File: config.mk
export PLATFORM = asap7
export DESIGN_NAME = multi_channel_sym_pwm
export DESIGN_NICKNAME = d
export VERILOG_FILES = /design/src/rtl/multi_channel_sym_pwm.sv
export SDC_FILE = /design/constraint.sdc
export NUM_CORES = 1
export LEC_CHECK = 0
export BUFFER_PORTS_ARGS = -buffer_cell BUFx2_ASAP7_75t_R
export CAP_MARGIN = 20
export CORE_AREA = 1 1 15.2 21.1
export CORNER = BC
export CTS_CLUSTER_DIAMETER = 30
export DETAILED_ROUTE_END_ITERATION = 10
export DIE_AREA = 0 0 16.2 22.1
export GPL_TIMING_DRIVEN = 0
export PLACE_DENSITY = 0.69
export SLEW_MARGIN = 25
export SYNTH_ARGS = -nofsm -noshare
export SYNTH_HDL_FRONTEND = slang
export SYNTH_SLANG_ARGS = --single-unit
File: constraint.sdc
# times in ps, capacitances in fF
create_clock -name clk_i -period 505 [get_ports clk_i]
set_input_delay 25.25 -clock clk_i [delete_from_list [all_inputs] [get_ports clk_i]]
set_output_delay 25.25 -clock clk_i [all_outputs]
set_load 0.5 [all_outputs]
File: src/rtl/multi_channel_sym_pwm.sv
// Centre-aligned N-channel complementary PWM with shared up/down carrier,
// runtime deadtime, shadowed period/duty, latched fault trip and override.
module multi_channel_sym_pwm #(
  parameter int CHANNELS      = 3,
  parameter int WIDTH         = 16,
  parameter int DT_WIDTH      = 8,
  parameter int LOAD_MODE     = 0,
  parameter int NEGATE_OUTPUT = 0
) (
  input  logic                    clk_i,
  input  logic                    rst_ni,
  input  logic                    enable_i,
  input  logic [WIDTH-1:0]        period_i,
  input  logic [CHANNELS*WIDTH-1:0] duty_i,
  input  logic [DT_WIDTH-1:0]     deadtime_i,
  input  logic [2*CHANNELS-1:0]   override_i,
  input  logic                    fault_i,
  input  logic                    fault_clear_i,
  output logic [2*CHANNELS-1:0]   PWM_o,
  output logic                    sync_o,
  output logic [WIDTH-1:0]        counter_o,
  output logic                    fault_o
);

  logic [WIDTH-1:0]    cnt;
  logic                dir;
  logic [WIDTH-1:0]    period_r;
  logic [WIDTH-1:0]    period_ld;
  logic [DT_WIDTH-1:0] dt_r;
  logic [WIDTH-1:0]    duty_r [CHANNELS];
  logic [DT_WIDTH-1:0] dt_cnt [CHANNELS];
  logic [DT_WIDTH-1:0] dt_n   [CHANNELS];
  logic [CHANNELS-1:0] ref_c;
  logic [CHANNELS-1:0] ref_q;
  logic [CHANNELS-1:0] ref_prev;
  logic [CHANNELS-1:0] hi_d;
  logic [CHANNELS-1:0] lo_d;
  logic [2*CHANNELS-1:0] pwm_d;
  logic [2*CHANNELS-1:0] pwm_q;
  logic                valley;
  logic                peak;
  logic                up;
  logic                gen_en;
  logic                fault_d;

  // Carrier decode: slope direction and shadow-load points.
  always_comb begin
    valley    = (cnt == '0);
    peak      = (cnt == period_r);
    up        = valley | (dir & (cnt < period_r));
    period_ld = (period_i < WIDTH'(2)) ? WIDTH'(2) : period_i;
  end

  // Triangle carrier plus period/deadtime shadows loaded at the valley.
  always_ff @(posedge clk_i or negedge rst_ni) begin
    if (!rst_ni) begin
      cnt      <= '0;
      dir      <= 1'b1;
      period_r <= WIDTH'(2);
      dt_r     <= '0;
    end else begin
      cnt <= up ? cnt + WIDTH'(1) : cnt - WIDTH'(1);
      dir <= up;
      if (valley) begin
        period_r <= period_ld;
        dt_r     <= deadtime_i;
      end
    end
  end

  // Duty shadows: valley always, peak too when double-update is chosen.
  always_ff @(posedge clk_i or negedge rst_ni) begin
    if (!rst_ni) begin
      for (int k = 0; k < CHANNELS; k++) duty_r[k] <= '0;
    end else if (valley || (LOAD_MODE != 0 && peak)) begin
      for (int k = 0; k < CHANNELS; k++)
        duty_r[k] <= duty_i[k*WIDTH +: WIDTH];
    end
  end

  // Down-slope compare is inclusive so the pulse is exactly 2*duty clocks.
  always_comb begin
    for (int k = 0; k < CHANNELS; k++)
      ref_c[k] = up ? (duty_r[k] > cnt) : (duty_r[k] >= cnt);
  end

  // Deadtime: edges blank both sides, new side follows dt_r+1 clocks later.
  always_comb begin
    gen_en = enable_i & ~fault_o;
    for (int k = 0; k < CHANNELS; k++) begin
      dt_n[k] = dt_cnt[k];
      hi_d[k] = 1'b0;
      lo_d[k] = 1'b0;
      if (!gen_en) begin
        dt_n[k] = dt_r;
      end else if (ref_q[k] != ref_prev[k]) begin
        dt_n[k] = dt_r;
        if (dt_r == '0) begin
          hi_d[k] = ref_q[k];
          lo_d[k] = ~ref_q[k];
        end
      end else begin
        if (dt_cnt[k] != '0) dt_n[k] = dt_cnt[k] - DT_WIDTH'(1);
        if (dt_cnt[k] <= DT_WIDTH'(1)) begin
          hi_d[k] = ref_q[k];
          lo_d[k] = ~ref_q[k];
        end
      end
    end
  end

  // Fault beats override; override pair 11 locks both sides off.
  always_comb begin
    fault_d = fault_i | (fault_o & ~fault_clear_i);
    pwm_d   = '0;
    for (int k = 0; k < CHANNELS; k++) begin
      if (fault_d)
        pwm_d[2*k +: 2] = 2'b00;
      else if (override_i[2*k +: 2] == 2'b11)
        pwm_d[2*k +: 2] = 2'b00;
      else if (override_i[2*k +: 2] != 2'b00)
        pwm_d[2*k +: 2] = override_i[2*k +: 2];
      else
        pwm_d[2*k +: 2] = {lo_d[k], hi_d[k]};
    end
  end

  // Reference, edge history, deadtime counters, fault latch and pins.
  always_ff @(posedge clk_i or negedge rst_ni) begin
    if (!rst_ni) begin
      ref_q    <= '0;
      ref_prev <= '0;
      pwm_q    <= '0;
      fault_o  <= 1'b0;
      for (int k = 0; k < CHANNELS; k++) dt_cnt[k] <= '0;
    end else begin
      ref_q    <= ref_c;
      ref_prev <= ref_q;
      pwm_q    <= pwm_d;
      fault_o  <= fault_d;
      for (int k = 0; k < CHANNELS; k++) dt_cnt[k] <= dt_n[k];
    end
  end

  // Pin polarity and status outputs.
  always_comb begin
    PWM_o     = (NEGATE_OUTPUT != 0) ? ~pwm_q : pwm_q;
    sync_o    = valley & rst_ni;
    counter_o = cnt;
  end

endmodule

; ---- After elaboration in Yosys (flattened, before gate mapping)
; Index checks and enable logic that the tools add are counted.
[word_totals]
regBits = 126
input_bits = 83
out_inout_bits = 24
[classes]
add_sub_neg = 5
order_cmp = 11
n_eq_ne = 9
n_mux = 47
bitwise = 11
n_reduce_logical = 8
[op_table]
columns = op, n
row1 = 2-to-1 mux 8 bit, 9
row2 = >= comparator 16 bit, 3
row3 = > comparator 16 bit, 3
row4 = 2-to-1 mux 16 bit, 2
row5 = 2-to-1 mux 1 bit, 27
row6 = "<= comparator 8 x 1 -> 1 bit, second input constant", 3
row7 = nonzero test 8 bit, 3
row8 = "subtractor 8 x 1 -> 8 bit, second input constant", 3
row9 = 2-to-1 mux 2 bit, 9
row10 = "adder 16 x 1 -> 16 bit, second input constant", 1
row11 = zero test 16 bit, 1
row12 = < comparator 16 bit, 1
row13 = "< comparator 16 x 2 -> 1 bit, second input constant", 1
row14 = "subtractor 16 x 1 -> 16 bit, second input constant", 1
row15 = "!= test 3 x 1 -> 1 bit, second input constant", 3
row16 = zero test 8 bit, 1
row17 = "equality test 2 bit, second input constant", 3
row18 = nonzero test 2 bit, 3
row19 = inverter 1 bit, 5
row20 = bitwise AND 1 bit, 4
row21 = != test 1 bit, 3
row22 = bitwise OR 1 bit, 2

; ---- Longest topological paths before layout
; Gate-level depths: netlist of run 1.
[logic_depth]
ltp_word = 7
ltp_mapped = 16
depth_no_buf = 13

; ---- Worst setup path before layout of run 1
; Ideal clock, no wire load.
[synth_timing]
path_kind = reg2reg
start = register cnt[7], in the netlist counter_o[7]
end = register cnt[14], in the netlist counter_o[14]
setup_time_ps = 15.4
arrival_ps = 369.2
required_ps = 489.6
setup_slack_ps = 120.4
path_stages_with_launch = 17
n_path_buf = 3
cell_sequence = DFFASRHQNx1 -> BUFx6f -> XNOR2x1 -> OA211x2 -> OA211x2 -> AO221x1 -> AOI22x1 -> INVx3 -> BUFx6f -> BUFx12f -> FAx1 -> AND3x1 -> AND2x2 -> OA21x2 -> OA211x2 -> AO31x2 -> XNOR2x1
[synth_via]
elab_chain_len = 4
elab_cells_between_ends = 7
[synth_rtl]
columns = element, line
row1 = "start, declared", 25  ; logic [WIDTH-1:0] cnt;
row2 = "start signal, assigned", 62  ; cnt <= up ? cnt + WIDTH'(1) : cnt - WIDTH'(1);
row3 = < comparator 16 bit, 50  ; up = valley | (dir & (cnt < period_r));
row4 = bitwise AND 1 bit, 50
row5 = bitwise OR 1 bit, 50
row6 = 2-to-1 mux 16 bit (*), 62
; Mark *: on every way between the ends. The rest lies on a longest branch, timed or not.
; A chain may end at the register's enable or synchronous reset.

; ---- Worst setup path after layout of run 1
; Same ends and word-level chain as after synthesis.

==> reports/qor.txt, run 1 <==
status -> complete, no violations
Final Hold Fails -> 0
largest net degree at the start of global routing -> 51
PortBufs -> 106
CP required -> 552 ps
1st-pass router iterations -> 4
Power Density -> 11800 nW/um2
Root Buffer -> BUFx4
Fin Setup TNS -> 0 ps
Synth async-reset ratio -> 100%
H-tree levels -> 4
Crit path arrival time -> 465 ps
Starting Density -> 40.2%
cts repair resizes -> 0
post-CTS setup buffers -> 0
leakage power -> 0.0843 uW
Post-DP Area -> 132 um2
Hold Buf Count CTS -> 242
TritonCTS Sinks -> 126
Core ar. -> 283 um2
first-pass GRT wire length -> 4460 um
synth unique cells -> 39
slew of the pin with the lowest slew margin -> 117 ps
total track usage -> 9.90%
cell row count -> 74
CP Launch Type -> flip-flop
RSZ-0062 raised after global routing -> false
Hold Crit Class -> in -> reg
worst-case reg-to-reg path depth -> 16
Critical Path Sink Type -> flip-flop
initial DRC count -> 204
Max Cap Viol -> 0
placed cells -> 1195
total wire length -> 2820 um
Die W -> 16.2 um
setup slack, reg-to-reg -> 87 ps
dpl hpwl -> 2070 um
Worst Skew -> 5.82 ps
Mean Syn Cell Area -> 0.140 um2
Final setup viols -> 0
Final ANT Viol Nets -> 0
final period utilization -> 82.8%
fin cells -> 1472
Antenna diodes -> 0
Final Slew Violations -> 0
DIE HEIGHT -> 22.1 um
DRC -> 0
worst-case clock buffer depth -> 2
I/O pin count -> 107
Num CTS Buffers -> 17
Via-to-Cell Ratio -> 6.32
commonest non-fill, non-tap cell in the layout -> BUFx2
HP Start -> fault_i
Routability Congestion -> 0.564
post-synthesis sequential area ratio -> 42.0%
count of warnings emitted by yosys -> 1
share of cells above drive strength 1 -> 49.7%
Synth Cell Area -> 114 um2
Min-Delay Path Depth -> 5
Peak Freq -> 2390 MHz
vias in the first global route -> 9223
CTS clk-pin slew, worst paths -> 12 ps
CP max FO -> 10
Reg-to-Reg Start -> counter_o[7]$_DFF_PN0_
post-DR wirelength/cell -> 1.92 um
die area -> 358 um2
Via Count -> 9300
commonest non-fill, non-tap cells in the layout -> BUFx2 (388), DFFASRHQNx1 (126), TIEHIx1 (126)
Worst Hold Path EP -> fault_o$_DFF_PN0_
post-route design area -> 155 um2
Synth Register Bits -> 126
P&R area growth vs syn -> 36.3%
Primary FF master, synth -> DFFASRHQNx1
kind of critical path -> reg -> reg
clock latency on the worst-skew pair -> 65 ps
R2R Path End -> counter_o[14]$_DFF_PN0_
min Tclk post-route -> 418 ps
slew margin rel. -> 63.5%
layout net count -> 1395
VDD IR max -> 3.73 mV
total power -> 1820 uW
gate count after technology mapping -> 814
CTS tree -> done
total global routing overflow -> 0
[power by group]
part / leakage (uW) / switching, uW / total [uW] / internal, uW
registers: 0.0149 / 83.1 / 515 / 432
clock network: 0.00477 / 171 / 421 / 251
logic: 0.0646 / 393 / 887 / 494
[worst max path at each step]
| stage | from | to | slack [ps] |
|---|---|---|---|
| 6_report | counter_o[7]$_DFF_PN0_ | counter_o[14]$_DFF_PN0_ | 87 |
| 3_3_place_gp | counter_o[7]$_DFF_PN0_ | counter_o[14]$_DFF_PN0_ | 96 |
| 2_1_floorplan | counter_o[7]$_DFF_PN0_ | counter_o[14]$_DFF_PN0_ | 120 |
| 4_1_cts | counter_o[7]$_DFF_PN0_ | counter_o[14]$_DFF_PN0_ | 89 |
| 5_1_grt | counter_o[7]$_DFF_PN0_ | counter_o[14]$_DFF_PN0_ | 72 |
| 3_5_place_dp | counter_o[7]$_DFF_PN0_ | counter_o[14]$_DFF_PN0_ | 94 |
[metrics by stage]
| step | setup WS (ps) | utilization [%] | hold slack [ps] |
|---|---|---|---|
| finish | 86.9 | 54.8 | 3.90 |
| global route | 72.3 | 54.8 | 0.158 |
| CTS | 89.1 | 54.8 | 0.111 |
| detailed placement | 94.1 | 46.7 | 29.5 |
| global placement | 95.7 | 46.4 | 29.5 |
| floorplan | 120 | - | -0.542 |
[registers in the layout, summed over array words and instances, names as in the netlist]
signal and flops:
duty_r 48, dt_cnt 24, counter_o 16, period_r 16
dt_r 8, PWM_o 6, ref_prev 3, ref_q 3
dir 1, fault_o 1
[layout make-up]
type / instances / area (um2)
Buffer: 42 / 3.48
Clock inverter: 10 / 0.904
Tap cell: 148 / 4.32
Inverter: 126 / 5.55
Sequential cell: 126 / 47.8
Fill cell: 1426 / 128
Multi-Input combinational cell: 519 / 56.9
Timing Repair Buffer: 353 / 26.3
Clock buffer: 22 / 4.32
Tie cell: 126 / 5.51
[Yosys cell counts, types with 2 or more instances]
cell type	count	area, um2
XNOR2x2	53	8.50
MAJx2	18	2.36
AND5x1	9	1.05
OR2x2	6	0.525
OAI22x1	3	0.437
OAI21x1	6	0.700
AO21x1	88	7.70
XNOR2x1	10	1.75
OR3x1	10	0.875
INVx1	124	5.42
AO222x2	2	0.350
OA21x2	35	3.57
XOR2x2	2	0.321
AOI21x1	7	0.816
BUFx2	37	2.70
AOI22x1	10	1.46
AO32x1	5	0.583
AND3x1	27	2.36
OA211x2	27	3.15
DFFASRHQNx1	126	47.8
OR4x1	7	0.714
OR5x1	6	0.700
OA22x2	3	0.437
AO31x2	2	0.467
NOR2x1	10	0.875
AND2x2	80	7.00
AO221x1	15	2.19
AND4x1	23	2.35
AO22x1	12	1.57
NAND2x1	40	3.50
BUFx6f	3	0.437
[worst max-delay path: stages, from the launching register on]
cell and delay, ps:
DFFASRHQNx1 42, BUFx6f 19, XNOR2x1 16, OA211x2 27
OA211x2 25, AO221x1 30, AOI22x1 33, INVx3 14
BUFx6f 20, BUFx12f 16, FAx1 29, AND3x1 31
AND2x2 18, OA21x2 16, OA211x2 20, AO31x2 19
XNOR2x1 15
[layer usage]
layer | share of wire (%) | routed length [um] | track usage (%) | vias to the layer above
M4 | 6.8 | 192 | 2.11 | 104
M2 | 30 | 843 | 17.3 | 5104
M5 | 3.8 | 108 | 3.54 | 0
M6 | 0 | 0 | 0 | 0
M3 | 59 | 1680 | 24.5 | 476
M7 | 0 | 0 | 0 | -
M1 | - | - | - | 3616
[cell families (layout without fill, tap and decap cells)]
family | count (synthesis) | in the layout | synth area share (%)
compound gates | 216 | 216 | 20.8
fa+ha+maj | 19 | 19 | 2.26
flops | 126 | 126 | 42.0
other cells | 1 | 126 | 0.0385
buf+inv | 168 | 553 | 7.95
xor+xnor | 65 | 65 | 9.29
simple gates | 219 | 219 | 17.7
(Power assumes the default switching activity.)
==> inputs of run 2 (changes only) <==
==> constraint.sdc (replaced) <==
# times in ps, capacitances in fF
create_clock -name clk_i -period 429 [get_ports clk_i]
set_input_delay 21.45 -clock clk_i [delete_from_list [all_inputs] [get_ports clk_i]]
set_output_delay 21.45 -clock clk_i [all_outputs]
set_load 0.5 [all_outputs]
==> run 2 against run 1 <==
Clock power is 18% higher. Die area did not move. Design area rose by 0.25%. Sequential power grew 18%. Core utilization rose by 0.14 points.
==> reports/qor.txt, run 2 (same netlist as run 1, synthesis figures left out) <==
share of cells above drive strength 1 -> 49.9% (+0.19 points)
CTS tree -> done
Crit path arrival time -> 458 ps (-7 ps)
total track usage -> 9.94% (+0.039 points)
Core ar. -> 283 um2 (unchanged)
M3 wire length -> 1690 um (+1.0%)
Min-Delay Path Depth -> 5 (unchanged)
PortBufs -> 106 (unchanged)
worst-case clock buffer depth -> 2 (unchanged)
Post-DP Area -> 132 um2 (unchanged)
fillers -> 1438 (+0.84%)
CP required -> 476 ps (-76 ps)
TritonCTS Sinks -> 126 (unchanged)
CTS clk-pin slew, worst paths -> 11 ps (about the same)
commonest non-fill, non-tap cell in the layout -> BUFx2
Cell Chain, Critical Path -> BUFx6f, XNOR2x1, OA211x2, OA211x2, AO221x1, AOI22x1, INVx3, BUFx6f, BUFx12f, FAx1, AND3x1, AND2x2, OA21x2, OA211x2, AO31x2, XNOR2x1
post-DR wirelength/cell -> 1.93 um (+0.54%)
Critical Path Sink Type -> flip-flop
max reg flops -> 48 (unchanged)
cell family with most CP delay -> compound AO/OA/AOI/OAI gates
CP max FO -> 10 (unchanged)
largest net degree at the start of global routing -> 51 (unchanged)
slew of the pin with the lowest slew margin -> 116 ps (-0.765 ps)
clock latency on the worst-skew pair -> 64 ps (about the same)
Final Slew Violations -> 0 (unchanged)
Via Count -> 9390 (+0.97%)
CP bufs+invs -> 4 (unchanged)
Largest regs -> duty_r x48, dt_cnt x24
Final ANT Viol Nets -> 0 (unchanged)
Max Cap Viol -> 0 (unchanged)
Worst path max stage delay -> 42 ps (about the same)
Fin Setup TNS -> 0 ps (unchanged)
Worst Hold Path EP -> period_r[0]$_DFFE_PN0P_
Num CTS Buffers -> 17 (unchanged)
vias in the first global route -> 9241 (+0.20%)
RSZ-0062 raised after global routing -> false
Biggest register -> duty_r
Worst Skew -> 4.68 ps (-1.14 ps)
min Tclk post-route -> 411 ps (-6.59 ps)
routed wl M4 -> 195 um (+1.6%)
Antenna diodes -> 0 (unchanged)
WHS -> 4.13 ps (+0.226 ps)
R2R Path End -> counter_o[14]$_DFF_PN0_
Peak Freq -> 2430 MHz (+1.6%)
setup slack, reg-to-reg -> 18 ps (-69 ps)
status -> complete, no violations
initial DRC count -> 154 (-25%)
I/O pin count -> 107 (unchanged)
dpl hpwl -> 2070 um (unchanged)
Starting Density -> 40.2% (unchanged)
P&R area growth vs syn -> 36.6%
final period utilization -> 95.9% (+13 points)
Reg-to-Reg Start -> counter_o[7]$_DFF_PN0_
Routability Congestion -> 0.564 (unchanged)
layout net count -> 1400 (+0.36%)
Worst path most repeated cell -> OA211x2
Die W -> 16.2 um (unchanged)
Final Hold Fails -> 0 (unchanged)
Hold Crit Class -> in -> reg
DRC -> 0 (unchanged)
die area -> 358 um2 (unchanged)
total wire length -> 2850 um (+0.89%)
Final setup viols -> 0 (unchanged)
kind of critical path -> reg -> reg
post-route design area -> 155 um2 (+0.25%)
fin cells -> 1477 (+0.34%)
worst-case reg-to-reg path depth -> 16 (unchanged)
cell row count -> 74 (unchanged)
VDD IR max -> 4.41 mV (+18%)
Power Density -> 13800 nW/um2 (+18%)
leakage power -> 0.0846 uW (+0.40%)
slowest stage cell, crit path -> DFFASRHQNx1
HP Start -> period_i[0]
Via-to-Cell Ratio -> 6.36 (+0.63%)
WL M2 -> 846 um (+0.36%)
Root Buffer -> BUFx4
commonest non-fill, non-tap cells in the layout -> BUFx2 (391), DFFASRHQNx1 (126), TIEHIx1 (126)
highest metal used -> M5
first-pass GRT wire length -> 4470 um (+0.36%)
total global routing overflow -> 0 (unchanged)
DIE HEIGHT -> 22.1 um (unchanged)
slew margin rel. -> 63.7% (+0.24 points)
1st-pass router iterations -> 3 (-1)
H-tree levels -> 4 (unchanged)
placed cells -> 1195 (unchanged)
CP Launch Type -> flip-flop
run 2: cell count changes in the layout (fill, tap and decap cells not counted):
| cell | before | now |
|---|---|---|
| BUFx2 | 388 | 391 |
| BUFx3 | 1 | 3 |
run 2: metrics by stage:
stage	total power (uW)	setup WS (ps)	utilization (%)
2_1_floorplan	1420	44.4	-
3_3_place_gp	1580	19.7	46.4
3_5_place_dp	1580	18.1	46.7
4_1_cts	2150	13.1	54.9
5_1_grt	2220	5.02	55.0
6_report	2150	17.5	55.0
run 2: area by class of cell:
| cell class | instances | area [um2] | share of cell area [%] |
|---|---|---|---|
| multi-input cells | 519 | 56.9 | 36.6 |
| inverters | 126 | 5.55 | 3.57 |
| flip-flops and latches | 126 | 47.8 | 30.7 |
| repair buffers | 358 | 26.7 | 17.1 |
| clock buffers | 22 | 4.32 | 2.78 |
| tie cells | 126 | 5.51 | 3.55 |
| plain buffers | 42 | 3.48 | 2.24 |
| clock inverters | 10 | 0.904 | 0.582 |
| well taps | 148 | 4.32 | 2.78 |
run 2: layer usage:
metal,global-route usage [%],vias up
M1,-,3625
M7,0,-
M6,0,0
M3,24.6,476
M2,17.4,5189
M5,3.54,0
M4,2.11,100
run 2: power by group:
group	internal, uW	total (uW)	switching [uW]	leakage, uW
registers	508	606	97.3	0.0149
clock network	295	496	201	0.00477
logic	584	1050	464	0.0649
run 2: how the worst max path moves through the flow:
stage	start	endpoint	depth (start not counted)
5_1_grt	counter_o[7]$_DFF_PN0_	counter_o[14]$_DFF_PN0_	16
6_report	counter_o[7]$_DFF_PN0_	counter_o[14]$_DFF_PN0_	16
3_5_place_dp	counter_o[7]$_DFF_PN0_	counter_o[14]$_DFF_PN0_	16
2_1_floorplan	counter_o[7]$_DFF_PN0_	counter_o[14]$_DFF_PN0_	16
4_1_cts	counter_o[7]$_DFF_PN0_	counter_o[14]$_DFF_PN0_	16
3_3_place_gp	counter_o[7]$_DFF_PN0_	counter_o[14]$_DFF_PN0_	16
run 2: tightest hold or removal path, stage by stage:
cell and delay [ps]:
BUFx2 10, BUFx2 12, BUFx2 12, AND3x1 10, AO21x1 13
run 2: timing repair:
item | in CTS | in global routing
setup buffers | 0 | 2
endpoints found under the setup margin | 0 | 1
endpoints found under the hold margin | 111 | 4
hold buffers | 247 | 1
gates resized for setup | 0 | 0
==> inputs of run 3 (changes only) <==
--- a/config.mk
+++ b/config.mk
@@ -14,6 +14,7 @@
 export DIE_AREA = 0 0 16.2 22.1
 export GPL_TIMING_DRIVEN = 0
 export PLACE_DENSITY = 0.69
+export RECOVER_POWER = 100
 export SLEW_MARGIN = 25
 export SYNTH_ARGS = -nofsm -noshare
 export SYNTH_HDL_FRONTEND = slang
==> run 3 against run 2 <==
Routed wire length shrank 0.21%. Final cell count is the same. Worst hold slack lost 0.47 ps. Sequential power is essentially flat. Non-clock buffer count is the same. Setup slack lost 0.41 ps. Core utilization shrank 0.19 points. Global-route usage is the same.
==> reports/qor.txt, run 3 (same netlist as run 1, synthesis figures left out) <==
fin cells -> 1477 (unchanged)
CP max FO -> 10 (unchanged)
kind of critical path -> reg -> reg
die area -> 358 um2 (unchanged)
Routability Congestion -> 0.564 (unchanged)
Antenna diodes -> 0 (unchanged)
dpl ws -> 18.1 ps (unchanged)
fin util -> 54.8% (-0.19 points)
VDD IR max -> 4.39 mV (-0.25%)
Starting Density -> 40.2% (unchanged)
first-pass GRT wire length -> 4470 um (unchanged)
leakage power -> 0.0840 uW (-0.76%)
Crit path arrival time -> 459 ps (about the same)
1st-pass router iterations -> 4 (+1)
RSZ-0062 raised after global routing -> false
cell row count -> 74 (unchanged)
Worst path most repeated cell -> OA211x2
worst-case clock buffer depth -> 2 (unchanged)
status -> complete, no violations
P&R area growth vs syn -> 36.1%
DIE HEIGHT -> 22.1 um (unchanged)
Worst Skew -> 4.60 ps (-0.0751 ps)
share of cells above drive strength 1 -> 49.8% (-0.075 points)
layout net count -> 1400 (unchanged)
CTS clk-pin slew, worst paths -> 11 ps (about the same)
I/O pin count -> 107 (unchanged)
min Tclk post-route -> 412 ps (+0.406 ps)
vias in the first global route -> 9241 (unchanged)
largest net degree at the start of global routing -> 51 (unchanged)
Biggest register -> duty_r
cell family with most CP delay -> compound AO/OA/AOI/OAI gates
slew margin rel. -> 39.1% (-25 points)
clock latency on the worst-skew pair -> 64 ps (about the same)
Num CTS Buffers -> 17 (unchanged)
commonest non-fill, non-tap cell in the layout -> BUFx2
total global routing overflow -> 0 (unchanged)
commonest non-fill, non-tap cells in the layout -> BUFx2 (395), DFFASRHQNx1 (126), TIEHIx1 (126)
Worst path max stage delay -> 42 ps (about the same)
Cell Chain, Critical Path -> BUFx6f, XNOR2x1, OA211x2, OA211x2, AO221x1, AOI22x1, INVx3, BUFx6f, BUFx12f, FAx1, AND3x1, AND2x2, OA21x2, OA211x2, AO31x2, XNOR2x1
post-DR wirelength/cell -> 1.92 um (-0.21%)
post-route setup slack -> 17.1 ps (-0.406 ps)
H-tree levels -> 4 (unchanged)
Peak Freq -> 2430 MHz (about the same)
Power Density -> 13900 nW/um2 (+0.18%)
initial DRC count -> 209 (+36%)
Fin Setup TNS -> 0 ps (unchanged)
total wire length -> 2840 um (-0.21%)
Max Cap Viol -> 0 (unchanged)
total track usage -> 9.94% (unchanged)
slew of the pin with the lowest slew margin -> 195 ps (+79.0 ps)
total power -> 2150 uW (-0.16%)
Via-to-Cell Ratio -> 6.34 (-0.31%)
cts repair resizes -> 0 (unchanged)
slowest stage cell, crit path -> DFFASRHQNx1
final period utilization -> 96.0% (about the same)
CP Launch Type -> flip-flop
Critical Path Sink Type -> flip-flop
CTS tree -> done
TritonCTS Sinks -> 126 (unchanged)
Final setup viols -> 0 (unchanged)
CP bufs+invs -> 4 (unchanged)
Final ANT Viol Nets -> 0 (unchanged)
Via Count -> 9361 (-0.31%)
Hold Crit Class -> in -> reg
max reg flops -> 48 (unchanged)
Final Hold Fails -> 0 (unchanged)
DRC -> 0 (unchanged)
Final Slew Violations -> 0 (unchanged)
dpl hpwl -> 2070 um (unchanged)
Root Buffer -> BUFx4
CP required -> 476 ps (about the same)
Core ar. -> 283 um2 (unchanged)
Die W -> 16.2 um (unchanged)
placed cells -> 1195 (unchanged)
Largest regs -> duty_r x48, dt_cnt x24
PortBufs -> 106 (unchanged)
==> run 3: changes by cell type in the layout (fill, tap and decap cells not counted) <==
| cell | previous run | this run |
|---|---|---|
| BUFx2 | 391 | 395 |
| BUFx16f | 2 | 0 |
| BUFx3 | 3 | 1 |
| INVx1 | 124 | 125 |
| INVx2 | 1 | 0 |
==> run 3: path summary, 6_finish.rpt <==
check | slack [ps] | to | startpoint | depth (start not counted)
worst max-delay path | 17 | counter_o[14]$_DFF_PN0_ | counter_o[7]$_DFF_PN0_ | 16
worst min-delay path | 4 | period_r[0]$_DFFE_PN0P_ | period_i[0] | 5
worst max register to register | 17 | counter_o[14]$_DFF_PN0_ | counter_o[7]$_DFF_PN0_ | 16
worst min register to register | 30 | counter_o[0]$_DFF_PN0_ | counter_o[0]$_DFF_PN0_ | 0
max in group asynchronous | 219 | period_r[1]$_DFFE_PN1P_ | rst_ni | 6
min in group asynchronous | 22 | PWM_o[4]$_DFF_PN0_ | rst_ni | 5
==> run 3: repair_timing <==
item	4_1_cts	5_1_grt
hold buffers	247	1
setup buffers	0	2
hold endpoints to repair	111	4
setup endpoints to repair	0	1
==> run 3: cell type report <==
cell class	count	area, um2
fill	1443	128
tie	126	5.51
buffer	42	3.47
tap	148	4.32
inverter	126	5.54
sequential	126	47.8
clock inverter	10	0.904
multi-input combinational	519	56.9
clock buffer	22	4.32
timing repair buffer	358	26.1
==> run 3: worst reg2reg max path: stages, from the launching register on <==
cell and delay (ps):
DFFASRHQNx1 42, BUFx6f 19, XNOR2x1 19, OA211x2 27
OA211x2 26, AO221x1 30, AOI22x1 29, INVx3 15
BUFx6f 20, BUFx12f 18, FAx1 31, AND3x1 31
AND2x2 19, OA21x2 16, OA211x2 20, AO31x2 19
XNOR2x1 16
==> run 3: per-layer routing <==
| metal | track usage, % | routed length [um] | vias to the layer above |
|---|---|---|---|
| M7 | 0 | 0 | - |
| M6 | 0 | 0 | 0 |
| M5 | 3.54 | 112 | 0 |
| M4 | 2.11 | 190 | 107 |
| M3 | 24.6 | 1690 | 486 |
| M2 | 17.4 | 849 | 5143 |
| M1 | - | - | 3625 |
==> run 3: power by group <==
group / leakage, uW / switching, uW / internal (uW)
logic: 0.0643 / 464 / 581
clock network: 0.00477 / 200 / 295
registers: 0.0149 / 97.5 / 509
total: 0.0840 / 761 / 1380
==> run 3: per-stage QoR <==
stage | area, um2 | hold WS [ps]
finish | 155 | 3.66
global route | 155 | 0.676
CTS | 155 | -2.35
detailed placement | 132 | 29.5
global placement | 131 | 29.5
floorplan | 119 | -4.34
